### src/rtl/gray_counter_if.sv
// Control/status bundle for gray_counter: counter controls, Gray/binary pointer
// outputs and the independent Gray-to-binary decode path.
interface gray_counter_if #(
   parameter int WIDTH = 4
);
   logic             en;
   logic             up;
   logic             load;
   logic [WIDTH-1:0] load_bin;
   logic [WIDTH-1:0] bin;
   logic [WIDTH-1:0] gray;
   logic             wrap;
   logic [WIDTH-1:0] g_in;
   logic             g_in_valid;
   logic [WIDTH-1:0] bin_out;
   logic             bin_out_valid;

   modport master (
      output en, up, load, load_bin, g_in, g_in_valid,
      input  bin, gray, wrap, bin_out, bin_out_valid
   );

   modport slave (
      input  en, up, load, load_bin, g_in, g_in_valid,
      output bin, gray, wrap, bin_out, bin_out_valid
   );
endinterface

### src/rtl/gray_counter.sv
// Up/down loadable Gray pointer with registered Gray output and wrap pulse,
// plus an independent registered Gray-to-binary decoder.
module gray_counter #(
   parameter int               WIDTH = 4,
   parameter logic [WIDTH-1:0] INIT  = '0
) (
   input  logic          clk,
   input  logic          rst_n,
   gray_counter_if.slave bus
);

   function automatic logic [WIDTH-1:0] enc(input logic [WIDTH-1:0] b);
      return b ^ (b >> 1);
   endfunction

   function automatic logic [WIDTH-1:0] dec(input logic [WIDTH-1:0] g);
      logic [WIDTH-1:0] b;
      b[WIDTH-1] = g[WIDTH-1];
      for (int i = WIDTH-2; i >= 0; i--) b[i] = b[i+1] ^ g[i];
      return b;
   endfunction

   logic [WIDTH-1:0] bin_q,  bin_d;
   logic [WIDTH-1:0] gray_q, gray_d;
   logic             wrap_q, wrap_d;
   logic [WIDTH-1:0] dec_q,  dec_d;
   logic             vld_q,  vld_d;

   always_comb begin
      bin_d  = bin_q;
      gray_d = gray_q;
      wrap_d = 1'b0;
      if (bus.load) begin
         bin_d  = bus.load_bin;
         gray_d = enc(bus.load_bin);
      end else if (bus.en) begin
         if (bus.up) begin
            bin_d  = bin_q + 1'b1;
            wrap_d = &bin_q;
         end else begin
            bin_d  = bin_q - 1'b1;
            wrap_d = ~|bin_q;
         end
         // Gray is registered from the next binary value so CDC paths see a clean flop.
         gray_d = enc(bin_d);
      end
   end

   always_comb begin
      dec_d = dec_q;
      vld_d = bus.g_in_valid;
      if (bus.g_in_valid) dec_d = dec(bus.g_in);
   end

   always_ff @(posedge clk or negedge rst_n) begin
      if (!rst_n) begin
         bin_q  <= INIT;
         gray_q <= enc(INIT);
         wrap_q <= 1'b0;
         dec_q  <= '0;
         vld_q  <= 1'b0;
      end else begin
         bin_q  <= bin_d;
         gray_q <= gray_d;
         wrap_q <= wrap_d;
         dec_q  <= dec_d;
         vld_q  <= vld_d;
      end
   end

   assign bus.bin           = bin_q;
   assign bus.gray          = gray_q;
   assign bus.wrap          = wrap_q;
   assign bus.bin_out       = dec_q;
   assign bus.bin_out_valid = vld_q;

endmodule

### src/flat_wrapper.sv
// flat-port wrapper written by rule: the top's interface ports become plain ports
module gray_counter_flat 
#(
   parameter int               WIDTH = 4,
   parameter logic [WIDTH-1:0] INIT  = '0
)
  (clk, rst_n, bus_en, bus_up, bus_load, bus_load_bin, bus_g_in, bus_g_in_valid, bus_bin, bus_gray, bus_wrap, bus_bin_out, bus_bin_out_valid);
  gray_counter_if #(.WIDTH(WIDTH)) bus_i ();
  input  logic clk;
  input  logic rst_n;
  input wire logic [$bits(bus_i.en)-1:0] bus_en;
  input wire logic [$bits(bus_i.up)-1:0] bus_up;
  input wire logic [$bits(bus_i.load)-1:0] bus_load;
  input wire logic [$bits(bus_i.load_bin)-1:0] bus_load_bin;
  input wire logic [$bits(bus_i.g_in)-1:0] bus_g_in;
  input wire logic [$bits(bus_i.g_in_valid)-1:0] bus_g_in_valid;
  output wire logic [$bits(bus_i.bin)-1:0] bus_bin;
  output wire logic [$bits(bus_i.gray)-1:0] bus_gray;
  output wire logic [$bits(bus_i.wrap)-1:0] bus_wrap;
  output wire logic [$bits(bus_i.bin_out)-1:0] bus_bin_out;
  output wire logic [$bits(bus_i.bin_out_valid)-1:0] bus_bin_out_valid;
  assign bus_i.en = bus_en;
  assign bus_i.up = bus_up;
  assign bus_i.load = bus_load;
  assign bus_i.load_bin = bus_load_bin;
  assign bus_i.g_in = bus_g_in;
  assign bus_i.g_in_valid = bus_g_in_valid;
  assign bus_bin = bus_i.bin;
  assign bus_gray = bus_i.gray;
  assign bus_wrap = bus_i.wrap;
  assign bus_bin_out = bus_i.bin_out;
  assign bus_bin_out_valid = bus_i.bin_out_valid;
  gray_counter #(.WIDTH(WIDTH), .INIT(INIT)) u_core (.clk(clk), .rst_n(rst_n), .bus(bus_i));
endmodule
### config.mk
export PLATFORM = asap7
export DESIGN_NAME = gray_counter_flat
export DESIGN_NICKNAME = d
export VERILOG_FILES = /design/src/rtl/gray_counter_if.sv /design/src/rtl/gray_counter.sv /design/src/flat_wrapper.sv
export SDC_FILE = /design/constraint.sdc
export NUM_CORES = 1
export LEC_CHECK = 0
export BUFFER_PORTS_ARGS = -buffer_cell BUFx4_ASAP7_75t_R
export CAP_MARGIN = 20
export CORE_UTILIZATION = 55
export CORNER = WC
export DETAILED_ROUTE_END_ITERATION = 10
export PLACE_DENSITY = 0.87
export SYNTH_ARGS = -nofsm -noshare
export SYNTH_HDL_FRONTEND = slang
export SYNTH_SLANG_ARGS = --single-unit
### constraint.sdc
# times in ps, capacitances in fF
create_clock -name clk -period 750 [get_ports clk]
set_clock_uncertainty 15 [all_clocks]
set_input_delay 150 -clock clk [delete_from_list [all_inputs] [get_ports clk]]
set_output_delay 150 -clock clk [all_outputs]
set_load 1 [all_outputs]
==> results of run 1 <==
## through the flow
| stage | util (%) | worst slack [ps] | instances |
|---|---|---|---|
| 6_report | 76.4 | 295 | 160 |
| 5_1_grt | 76.4 | 280 | 160 |
| 4_1_cts | 76.4 | 294 | 160 |
| 3_5_place_dp | 75.0 | 234 | 156 |
| 3_3_place_gp | 75.0 | 241 | 156 |
| 2_1_floorplan | - | 288 | 100 |
## worst max-delay path by stage
stage	startpoint	end
6_report	u_core.bus.bin[1]	u_core.bus.gray[1]
5_1_grt	u_core.bus.bin[1]	u_core.bus.gray[1]
4_1_cts	u_core.bus.bin[1]	u_core.bus.gray[1]
3_5_place_dp	bus_up	u_core.bus.gray[1]
3_3_place_gp	bus_up	u_core.bus.gray[1]
2_1_floorplan	bus_up	u_core.bus.gray[1]
## sequential cells by signal, summed over array words and instances (netlist names)
| signal | cells |
|---|---|
| u_core.bus.wrap | 1 |
| u_core.bus.bin_out_valid | 1 |
| u_core.bus.gray | 3 |
| u_core.bus.bin_out | 4 |
| u_core.bus.bin | 4 |
## worst reg2reg max path: stages, from the launching register on
cell and delay, ps:
DFFASRHQNx1 109, INVx2 31, FAx1 51, XNOR2x1 44, XNOR2x2 67, XOR2x2 53
OA211x2 36, AO21x1 23
## cell type report
| cell class | count | share of cell area (%) |
|---|---|---|
| multi-input cells | 52 | 36.3 |
| flip-flops and latches | 13 | 30.3 |
| repair buffers | 27 | 16.9 |
| well taps | 34 | 6.09 |
| inverters | 17 | 5.19 |
| tie cells | 13 | 3.49 |
| clock buffers | 4 | 1.79 |
## per-layer routing
layer  GRT usage [%]  routed length, um  share of wire, %
M2              12.7                 65                31
M3              13.1                106                50
M4              3.11                 25                12
M5              3.48                 16               7.5
M6                 0                  0                 0
M7                 0                  0                 0
## where the power goes
group          switching, uW  total, uW  internal [uW]
clock network           5.26       9.47           4.21
logic                   8.12       20.7           12.5
registers               1.58       17.6           16.0
total                   15.0       47.8           32.6
## logic make-up (layout without fill, tap and decap cells)
| family | Yosys count | after routing | synth area share [%] |
|---|---|---|---|
| AO/OA/AOI/OAI | 19 | 19 | 16.4 |
| XOR/XNOR | 11 | 11 | 14.6 |
| adder cells (fa/ha/maj) | 1 | 1 | 1.68 |
| buffers and inverters | 22 | 48 | 10.7 |
| flip-flops | 13 | 13 | 40.5 |
| other | 1 | 13 | 0.359 |
| AND/OR/NAND/NOR | 21 | 21 | 15.8 |
## cell usage in the layout (no fill, tap or decap), types with 2 or more instances in the layout
cell type	count
AND2x2	2
AND4x2	2
AO21x1	8
BUFx2	4
BUFx4	27
DFFASRHQNx1	13
INVx1	11
INVx2	5
NAND2x1	5
NOR2x1	3
OA211x2	5
OA21x2	3
OR2x2	4
OR3x1	2
TIEHIx1	13
XNOR2x2	6
XOR2x2	4
==> results.md, run 1 <==
- Vias in the first global route: 858
- Core Region: 21.3 um2
- Max-Cap Viols: 0
- CP Data Required Time: 770 ps
- Crit-path max FO: 4
- Hpwl dp: 180 um
- Top_reg_cell synth: DFFASRHQNx1
- Family with the most delay on the worst path: XOR/XNOR gates
- Mapped Avg Cell Area: 0.138 um2
- Largest net degree at the start of global routing: 14
- Reg2reg path depth: 7
- Final net count: 142
- Type of the most critical hold path: primary input to asynchronous set/reset pin
- 1st-pass router iterations: 2
- Critical path's largest stage delay: 109 ps
- Peak VDD IR: 1.06 mV
- Worst skew pair latency: 61 ps
- Critical Path Stages: 7
- Setup CP Type: flop to flop
- Iter 0 DRT Violations: 24
- Crit end category: flop
- Clock transition at path regs: 38 ps
- FFs w/ async S/R, synth: 100%
- Setup bufs post-CTS: 0
- RSZ-0062 raised after global routing: no
- Critical-path cell list: INVx2 > FAx1 > XNOR2x1 > XNOR2x2 > XOR2x2 > OA211x2 > AO21x1
- Lkg Pwr: 0.156 uW
- Final instance area: 16.3 um2
- Placer Congestion: 0.474
- Gr usage total: 6.54%
- Worst path bufs/invs: 1
- Setup TNS: 0 ps
- Setup violations, final: 0
- Post-synth top cells: DFFASRHQNx1 (13), INVx1 (11), AO21x1 (8), XNOR2x2 (6)
- Fin. Hold Viols: 0
- Die ar.: 44.9 um2
- Multi-input logic area: 5.90 um2
- Yosys reg bits: 13
- Yosys top cell area share: 40.5%
- First-pass GRT wire length: 363 um
- TritonCTS buffer count: 3
- DRC errors left: 0
- Routed vias: 839
- CP Data Arrival Time: 475 ps
- Top post-synthesis cells by area: DFFASRHQNx1 (40%), XNOR2x2 (7.9%), AO21x1 (5.7%)
- Die height: 6.70 um
- Vias/cell: 5.24
- Crit start category: flop
- IO Port Bufs: 27
- RR Startpoint: u_core.bus.bin[1]
- Register-to-register setup slack: 295 ps
- Slew margin rel.: 66.1%
- Yosys warning count: 1
- Register area share after synthesis: 40.5%
- I/O Pins: 28
- Row Count: 17
- Final ANT Viol Nets: 0
- CTS root buffer: BUFx2
- CTS tree: done
- Slew Limit Fails: 0
- Most frequent cell after synthesis: DFFASRHQNx1
- Cell taking the most area after synthesis: DFFASRHQNx1
- Die Wd: 6.70 um
- Post-CTS Hold Fix Bufs: 0
- Register area: 4.93 um2
- Ratio of cells with drive above 1 in the final layout: 50.0%
- Starting density of the core: 57.1%
- Diode count: 0
- CTS Buffer Depth: 2
- Final Cycle Share: 60.6%
- Worst flop-to-flop path endpoint: u_core.bus.gray[1]
- CP max stage cell: DFFASRHQNx1
- Area Overhead vs Synth: 33.8%
- Power, Total: 47.8 uW
- Final global-route overflow total: 0
- Routed WL: 213 um
- Clock sinks: 13
- Layout filler cell count: 117
- Resized cells post-CTS: 0
- Pwr/cell area: 2930 nW/um2
- Post-Syn Instances: 88
- H-Tree Depth: 1
- Mapped cell area: 12.2 um2
- Cell variety after synth: 27
- Worst Max-Slew Pin Slew: 108 ps
- Worst hold slack: 72.2 ps
- Area after DPL: 16.0 um2
- Status: finished clean
- Wirelength per Cell: 1.33 um
- Final min period: 455 ps
- Peak Freq: 2200 MHz
Power figures use the tool's default switching activity.
==> run 2, diff against run 1 <==
--- a/config.mk
+++ b/config.mk
@@ -7,10 +7,10 @@
 export LEC_CHECK = 0
 export BUFFER_PORTS_ARGS = -buffer_cell BUFx4_ASAP7_75t_R
 export CAP_MARGIN = 20
-export CORE_UTILIZATION = 55
+export CORE_UTILIZATION = 51
 export CORNER = WC
 export DETAILED_ROUTE_END_ITERATION = 10
-export PLACE_DENSITY = 0.87
+export PLACE_DENSITY = 0.82
 export SYNTH_ARGS = -nofsm -noshare
 export SYNTH_HDL_FRONTEND = slang
 export SYNTH_SLANG_ARGS = --single-unit
==> constraint.sdc (replaced) <==
# times in ps, capacitances in fF
create_clock -name clk -period 420 [get_ports clk]
set_clock_uncertainty 15 [all_clocks]
set_input_delay 84 -clock clk [delete_from_list [all_inputs] [get_ports clk]]
set_output_delay 84 -clock clk [all_outputs]
set_load 1 [all_outputs]
==> results.md, run 2 (synthesis gave the netlist of run 1 again) <==
- Status: complete, but fails checks
- Failing checks: setup timing
- Post-CTS Hold Fix Bufs: 0 (unchanged)
- Most frequent cells in the layout: BUFx4 (27), DFFASRHQNx1 (13), TIEHIx1 (13)
- Top Layer Used: M5
- Pwr/cell area: 5330 nW/um2 (+82%)
- Setup violations, final: 2 (+2)
- RR Startpoint: u_core.bus.bin[0]
- Hpwl dp: 180 um (+0.11%)
- Diode count: 0 (unchanged)
- Peak VDD IR: 2.38 mV (+120%)
- Core Region: 22.1 um2 (+3.5%)
- DRC errors left: 0 (unchanged)
- Slew margin rel.: 70.1% (+4.0 points)
- Critical path's largest stage delay: 102 ps (-6 ps)
- Post-Layout Cell Count: 168 (+5.0%)
- Starting density of the core: 55.2% (-1.9 points)
- Critical-path cell list: INVx2 > FAx1 > XNOR2x1 > XNOR2x2 > BUFx6f > OR2x2 > AND4x1 > OR3x1
- Layout filler cell count: 109 (-6.8%)
- Die height: 6.89 um (+2.7%)
- Slew Limit Fails: 0 (unchanged)
- CTS root buffer: BUFx2
- Die Wd: 6.89 um (+2.7%)
- TritonCTS buffer count: 3 (unchanged)
- Area Overhead vs Synth: 39.3%
- Most common cell after layout, fill and taps aside: BUFx4
- IO Port Bufs: 27 (unchanged)
- RSZ-0062 raised after global routing: yes
- Reg2reg path depth: 8 (+1)
- Wirelength per Cell: 1.30 um (-2.1%)
- Lkg Pwr: 0.166 uW (+6.4%)
- Row Count: 17 (unchanged)
- Worst path bufs/invs: 2 (+1)
- Setup CP Type: flop to flop
- Crit end category: flop
- CP Data Arrival Time: 468 ps (-6 ps)
- Register-to-register setup slack: -7 ps (-303 ps)
- M4 wire len: 13 um (-48%)
- Max-Cap Viols: 0 (unchanged)
- Placer Congestion: 0.505 (+6.5%)
- Family with the most delay on the worst path: XOR/XNOR gates
- Largest net degree at the start of global routing: 14 (unchanged)
- First-pass GRT wire length: 363 um (unchanged)
- Fin. Hold Viols: 0 (unchanged)
- Type of the most critical hold path: primary input to asynchronous set/reset pin
- Die ar.: 47.4 um2 (+5.5%)
- Place WS: -19.7 ps (-253 ps)
- Crit start category: flop
- Clock transition at path regs: 39 ps (about the same)
- Final ANT Viol Nets: 0 (unchanged)
- CP max stage cell: DFFASRHQNx1
- Peak Freq: 2340 MHz (+6.4%)
- Final net count: 150 (+5.6%)
- M2 WL: 80 um (+23%)
- CTS Buffer Depth: 2 (unchanged)
- Final Cycle Share: 102% (+41 points)
- Clock sinks: 13 (unchanged)
- Worst flop-to-flop path endpoint: u_core.bus.gray[2]
- Ratio of cells with drive above 1 in the final layout: 53.0% (+3.0 points)
- Final min period: 427 ps (-27.2 ps)
- Iter 0 DRT Violations: 8 (-67%)
- Worst Max-Slew Pin Slew: 95.7 ps (-12.7 ps)
- 1st-pass router iterations: 2 (unchanged)
- WL M3: 105 um (-0.94%)
- Final global-route overflow total: 0 (unchanged)
- Routed vias: 904 (+7.7%)
- Setup TNS: -11.0 ps (-11.0 ps)
- Crit-path max FO: 3 (-1)
- Routed WL: 219 um (+2.8%)
- H-Tree Depth: 1 (unchanged)
- Gr usage total: 6.09% (-0.45 points)
- CTS tree: done
- CP Data Required Time: 461 ps (-309 ps)
- Vias in the first global route: 847 (-1.3%)
- I/O Pins: 28 (unchanged)
- Fin worst setup slack: -7.38 ps (-303 ps)
- Worst skew pair latency: 62 ps (about the same)
- Vias/cell: 5.38 (+2.6%)
- Cells after DPL: 163 (+4.5%)
==> run 2: report_power, final <==
group          switching (uW)  leakage [uW]  total [uW]  internal, uW
registers                2.64        0.0317        31.2          28.5
logic                    15.8         0.130        42.2          26.3
clock network            9.47       0.00377        17.0          7.51
==> run 2: layout make-up <==
| type | count | area (um2) | share of cell area [%] |
|---|---|---|---|
| tie cells | 13 | 0.569 | 3.35 |
| multi-input cells | 52 | 5.90 | 34.8 |
| flip-flops and latches | 13 | 4.93 | 29.1 |
| repair buffers | 35 | 3.43 | 20.2 |
| inverters | 17 | 0.846 | 4.99 |
| well taps | 34 | 0.991 | 5.85 |
| clock buffers | 4 | 0.292 | 1.72 |
==> run 2: layer usage <==
metal	up-vias	track usage, %
M1	351	-
M2	488	12.6
M3	45	11.3
M4	20	1.89
M5	0	4.47
M6	0	0
M7	-	0
==> run 2: what timing repair did <==
action                                  CTS  global route
hold endpoints to repair                  0             0
pin swaps                                 1             0
resized for setup                         0             0
endpoints found under the setup margin    3             3
setup buffers                             1             0
==> run 2: how the worst max path moves through the flow <==
stage,endpoint,cells past startpoint,slack [ps],startpoint
6_report,u_core.bus.gray[2],8,-7,u_core.bus.bin[0]
5_1_grt,u_core.bus.gray[2],8,-17,u_core.bus.bin[1]
4_1_cts,u_core.bus.gray[2],8,-6,u_core.bus.bin[1]
3_5_place_dp,u_core.bus.gray[1],8,-20,bus_up
3_3_place_gp,u_core.bus.gray[2],9,-14,bus_up
2_1_floorplan,u_core.bus.gray[1],7,-14,u_core.bus.bin[0]
==> run 2: per-stage QoR <==
step / power, uW / cell area [um2] / util [%] / hold WS, ps
floorplan: 57.4 / 12.7 / - / 40.8
global placement: 72.5 / 16.6 / 75.1 / 78.8
detailed placement: 73.1 / 16.6 / 75.1 / 79.2
CTS: 90.8 / 17.0 / 76.9 / 5.28
global route: 93.5 / 17.0 / 76.9 / 2.42
finish: 90.3 / 17.0 / 76.9 / 5.35
==> run 2: worst reg2reg max path: cells and delay by family, from the launching register on <==
family                     cells  stage delay, ps
DFF                            1             102
buffers and inverters          2              52
xor gates and xnor gates       2             106
and+or+nand+nor                3             102
adders and majority gates      1              44
==> run 3, diff against run 2 <==
==> constraint.sdc (replaced) <==
# times in ps, capacitances in fF
create_clock -name clk -period 420 [get_ports clk]
set_clock_uncertainty 15 [all_clocks]
set_input_delay 84 -clock clk [delete_from_list [all_inputs] [get_ports clk]]
set_output_delay 84 -clock clk [all_outputs]
set_load 5 [all_outputs]
==> results.md, run 3 (synthesis gave the netlist of run 1 again) <==
- Die Wd: 6.89 um (unchanged)
- Routed vias: 919 (+1.7%)
- Final min period: 432 ps (+5.04 ps)
- CTS root buffer: BUFx2
- CTS tree: done
- Slew margin rel.: 69.8% (-0.25 points)
- Crit end category: flop
- Fin. Hold Viols: 0 (unchanged)
- H-Tree Depth: 1 (unchanged)
- CTS Buffer Depth: 2 (unchanged)
- Hpwl dp: 190 um (+5.4%)
- Pwr/cell area: 5730 nW/um2 (+7.5%)
- M2 WL: 75 um (-6.3%)
- Max-Cap Viols: 0 (unchanged)
- Die ar.: 47.4 um2 (unchanged)
- Setup CP Type: flop to flop
- Most common cell after layout, fill and taps aside: BUFx4
- Ratio of cells with drive above 1 in the final layout: 53.0% (unchanged)
- Routed WL: 226 um (+3.2%)
- CP Data Arrival Time: 474 ps (+5 ps)
- Area Overhead vs Synth: 39.3% (unchanged)
- Largest net degree at the start of global routing: 14 (unchanged)
- Place WS: -16.1 ps (+3.63 ps)
- Failing checks: setup timing
- WL M3: 115 um (+9.5%)
- Slew Limit Fails: 0 (unchanged)
- Worst hold slack: 6.52 ps (+1.16 ps)
- Placer Congestion: 0.534 (+5.7%)
- Clock sinks: 13 (unchanged)
- Final global-route overflow total: 0 (unchanged)
- Peak Freq: 2310 MHz (-1.2%)
- Lkg Pwr: 0.166 uW (about the same)
- Fin worst setup slack: -12.4 ps (-5.04 ps)
- Power, Total: 97.2 uW (+7.5%)
- Vias/cell: 5.47 (+1.7%)
- Wirelength per Cell: 1.35 um (+3.2%)
- 1st-pass router iterations: 2 (unchanged)
- Final net count: 150 (unchanged)
- Final ANT Viol Nets: 0 (unchanged)
- First-pass GRT wire length: 394 um (+8.5%)
- Resized cells post-CTS: 0 (unchanged)
- Final Cycle Share: 103% (+1.2 points)
- Worst Max-Slew Pin Slew: 96.5 ps (+0.788 ps)
- CP Data Required Time: 461 ps (about the same)
- Vias in the first global route: 935 (+10%)
- Worst skew pair latency: 61 ps (about the same)
- Clock transition at path regs: 36 ps (-2 ps)
- IO Port Bufs: 27 (unchanged)
- Layout filler cell count: 122 (+12%)
- Register area: 4.93 um2 (unchanged)
- Setup TNS: -24.3 ps (-13.3 ps)
- Most frequent cells in the layout: BUFx4 (27), DFFASRHQNx1 (13), TIEHIx1 (13)
- Setup violations, final: 3 (+1)
- M4 wire len: 19 um (+46%)
- Starting density of the core: 55.2% (unchanged)
- Crit-path max FO: 3 (unchanged)
- Crit start category: flop
- Type of the most critical hold path: primary input to asynchronous set/reset pin
- Post-CTS Hold Fix Bufs: 0 (unchanged)
- Multi-input logic area: 5.90 um2 (unchanged)
- RSZ-0062 raised after global routing: yes
- DRC errors left: 0 (unchanged)
- I/O Pins: 28 (unchanged)
- Iter 0 DRT Violations: 9 (+1)
- Row Count: 17 (unchanged)
- Status: complete, but fails checks
- Gr usage total: 6.39% (+0.30 points)
- Diode count: 0 (unchanged)
- Die height: 6.89 um (unchanged)
- Peak VDD IR: 2.24 mV (-5.8%)
- Core Region: 22.1 um2 (unchanged)
- TritonCTS buffer count: 3 (unchanged)
## run 3: cell count changes in the layout (fill, tap and decap cells not counted)
cell and delta:
BUFx2 +1, BUFx3 -1, INVx2 -1, INVx3 +1
## run 3: area by class of cell
| type | count | share of cell area (%) |
|---|---|---|
| Clock buffer | 4 | 1.72 |
| Inverter | 17 | 5.07 |
| Multi-Input combinational cell | 52 | 34.8 |
| Sequential cell | 13 | 29.1 |
| Tap cell | 34 | 5.85 |
| Tie cell | 13 | 3.35 |
| Timing Repair Buffer | 35 | 20.1 |
## run 3: what timing repair did
action | 4_1_cts | 5_1_grt
cloned | 0 | 0
setup buffers | 0 | 1
endpoints found under the setup margin | 3 | 3
pin swaps | 3 | 0
## run 3: worst max-delay path, stage by stage (launching register included)
cell and delay (ps):
DFFASRHQNx1 108, INVx3 22, FAx1 44, XNOR2x1 43, XNOR2x2 62, BUFx6f 29
OR2x2 34, AND4x1 25, OR3x1 44
## run 3: power breakdown
group	leakage, uW	switching [uW]	internal, uW
clock network	0.00377	9.21	7.51
registers	0.0317	2.76	28.5
logic	0.130	22.8	26.2
## run 3: final timing paths
kind | start | to | slack [ps] | cells after the start
worst min register to register | u_core.bus.bin_out[0] | u_core.bus.bin_out[0] | 91 | 2
max in group asynchronous | rst_n | u_core.bus.gray[2] | 362 | 1
worst min-delay path | rst_n | u_core.bus.bin[1] | 7 | 1
min in group clk | bus_g_in_valid | u_core.bus.bin_out_valid | 26 | 1
worst max-delay path | u_core.bus.bin[1] | u_core.bus.gray[2] | -12 | 8
worst max register to register | u_core.bus.bin[1] | u_core.bus.gray[2] | -12 | 8
## run 3: routing by layer
layer  vias up  part of all wire (%)  global-route usage [%]
M7           -                     0                       0
M6           0                     0                       0
M5           0                   7.1                    3.77
M4          22                   8.4                    1.80
M3          60                    51                    13.2
M2         486                    33                    12.6
M1         351                     -                       -
## run 3: stage by stage
| step | util, % | instance area, um2 | std cells |
|---|---|---|---|
| after floorplan | - | 12.7 | 100 |
| after global placement | 75.2 | 16.6 | 163 |
| after detailed placement | 75.2 | 16.6 | 163 |
| after CTS | 76.5 | 16.9 | 167 |
| after global routing | 76.9 | 17.0 | 168 |
| final | 76.9 | 17.0 | 168 |
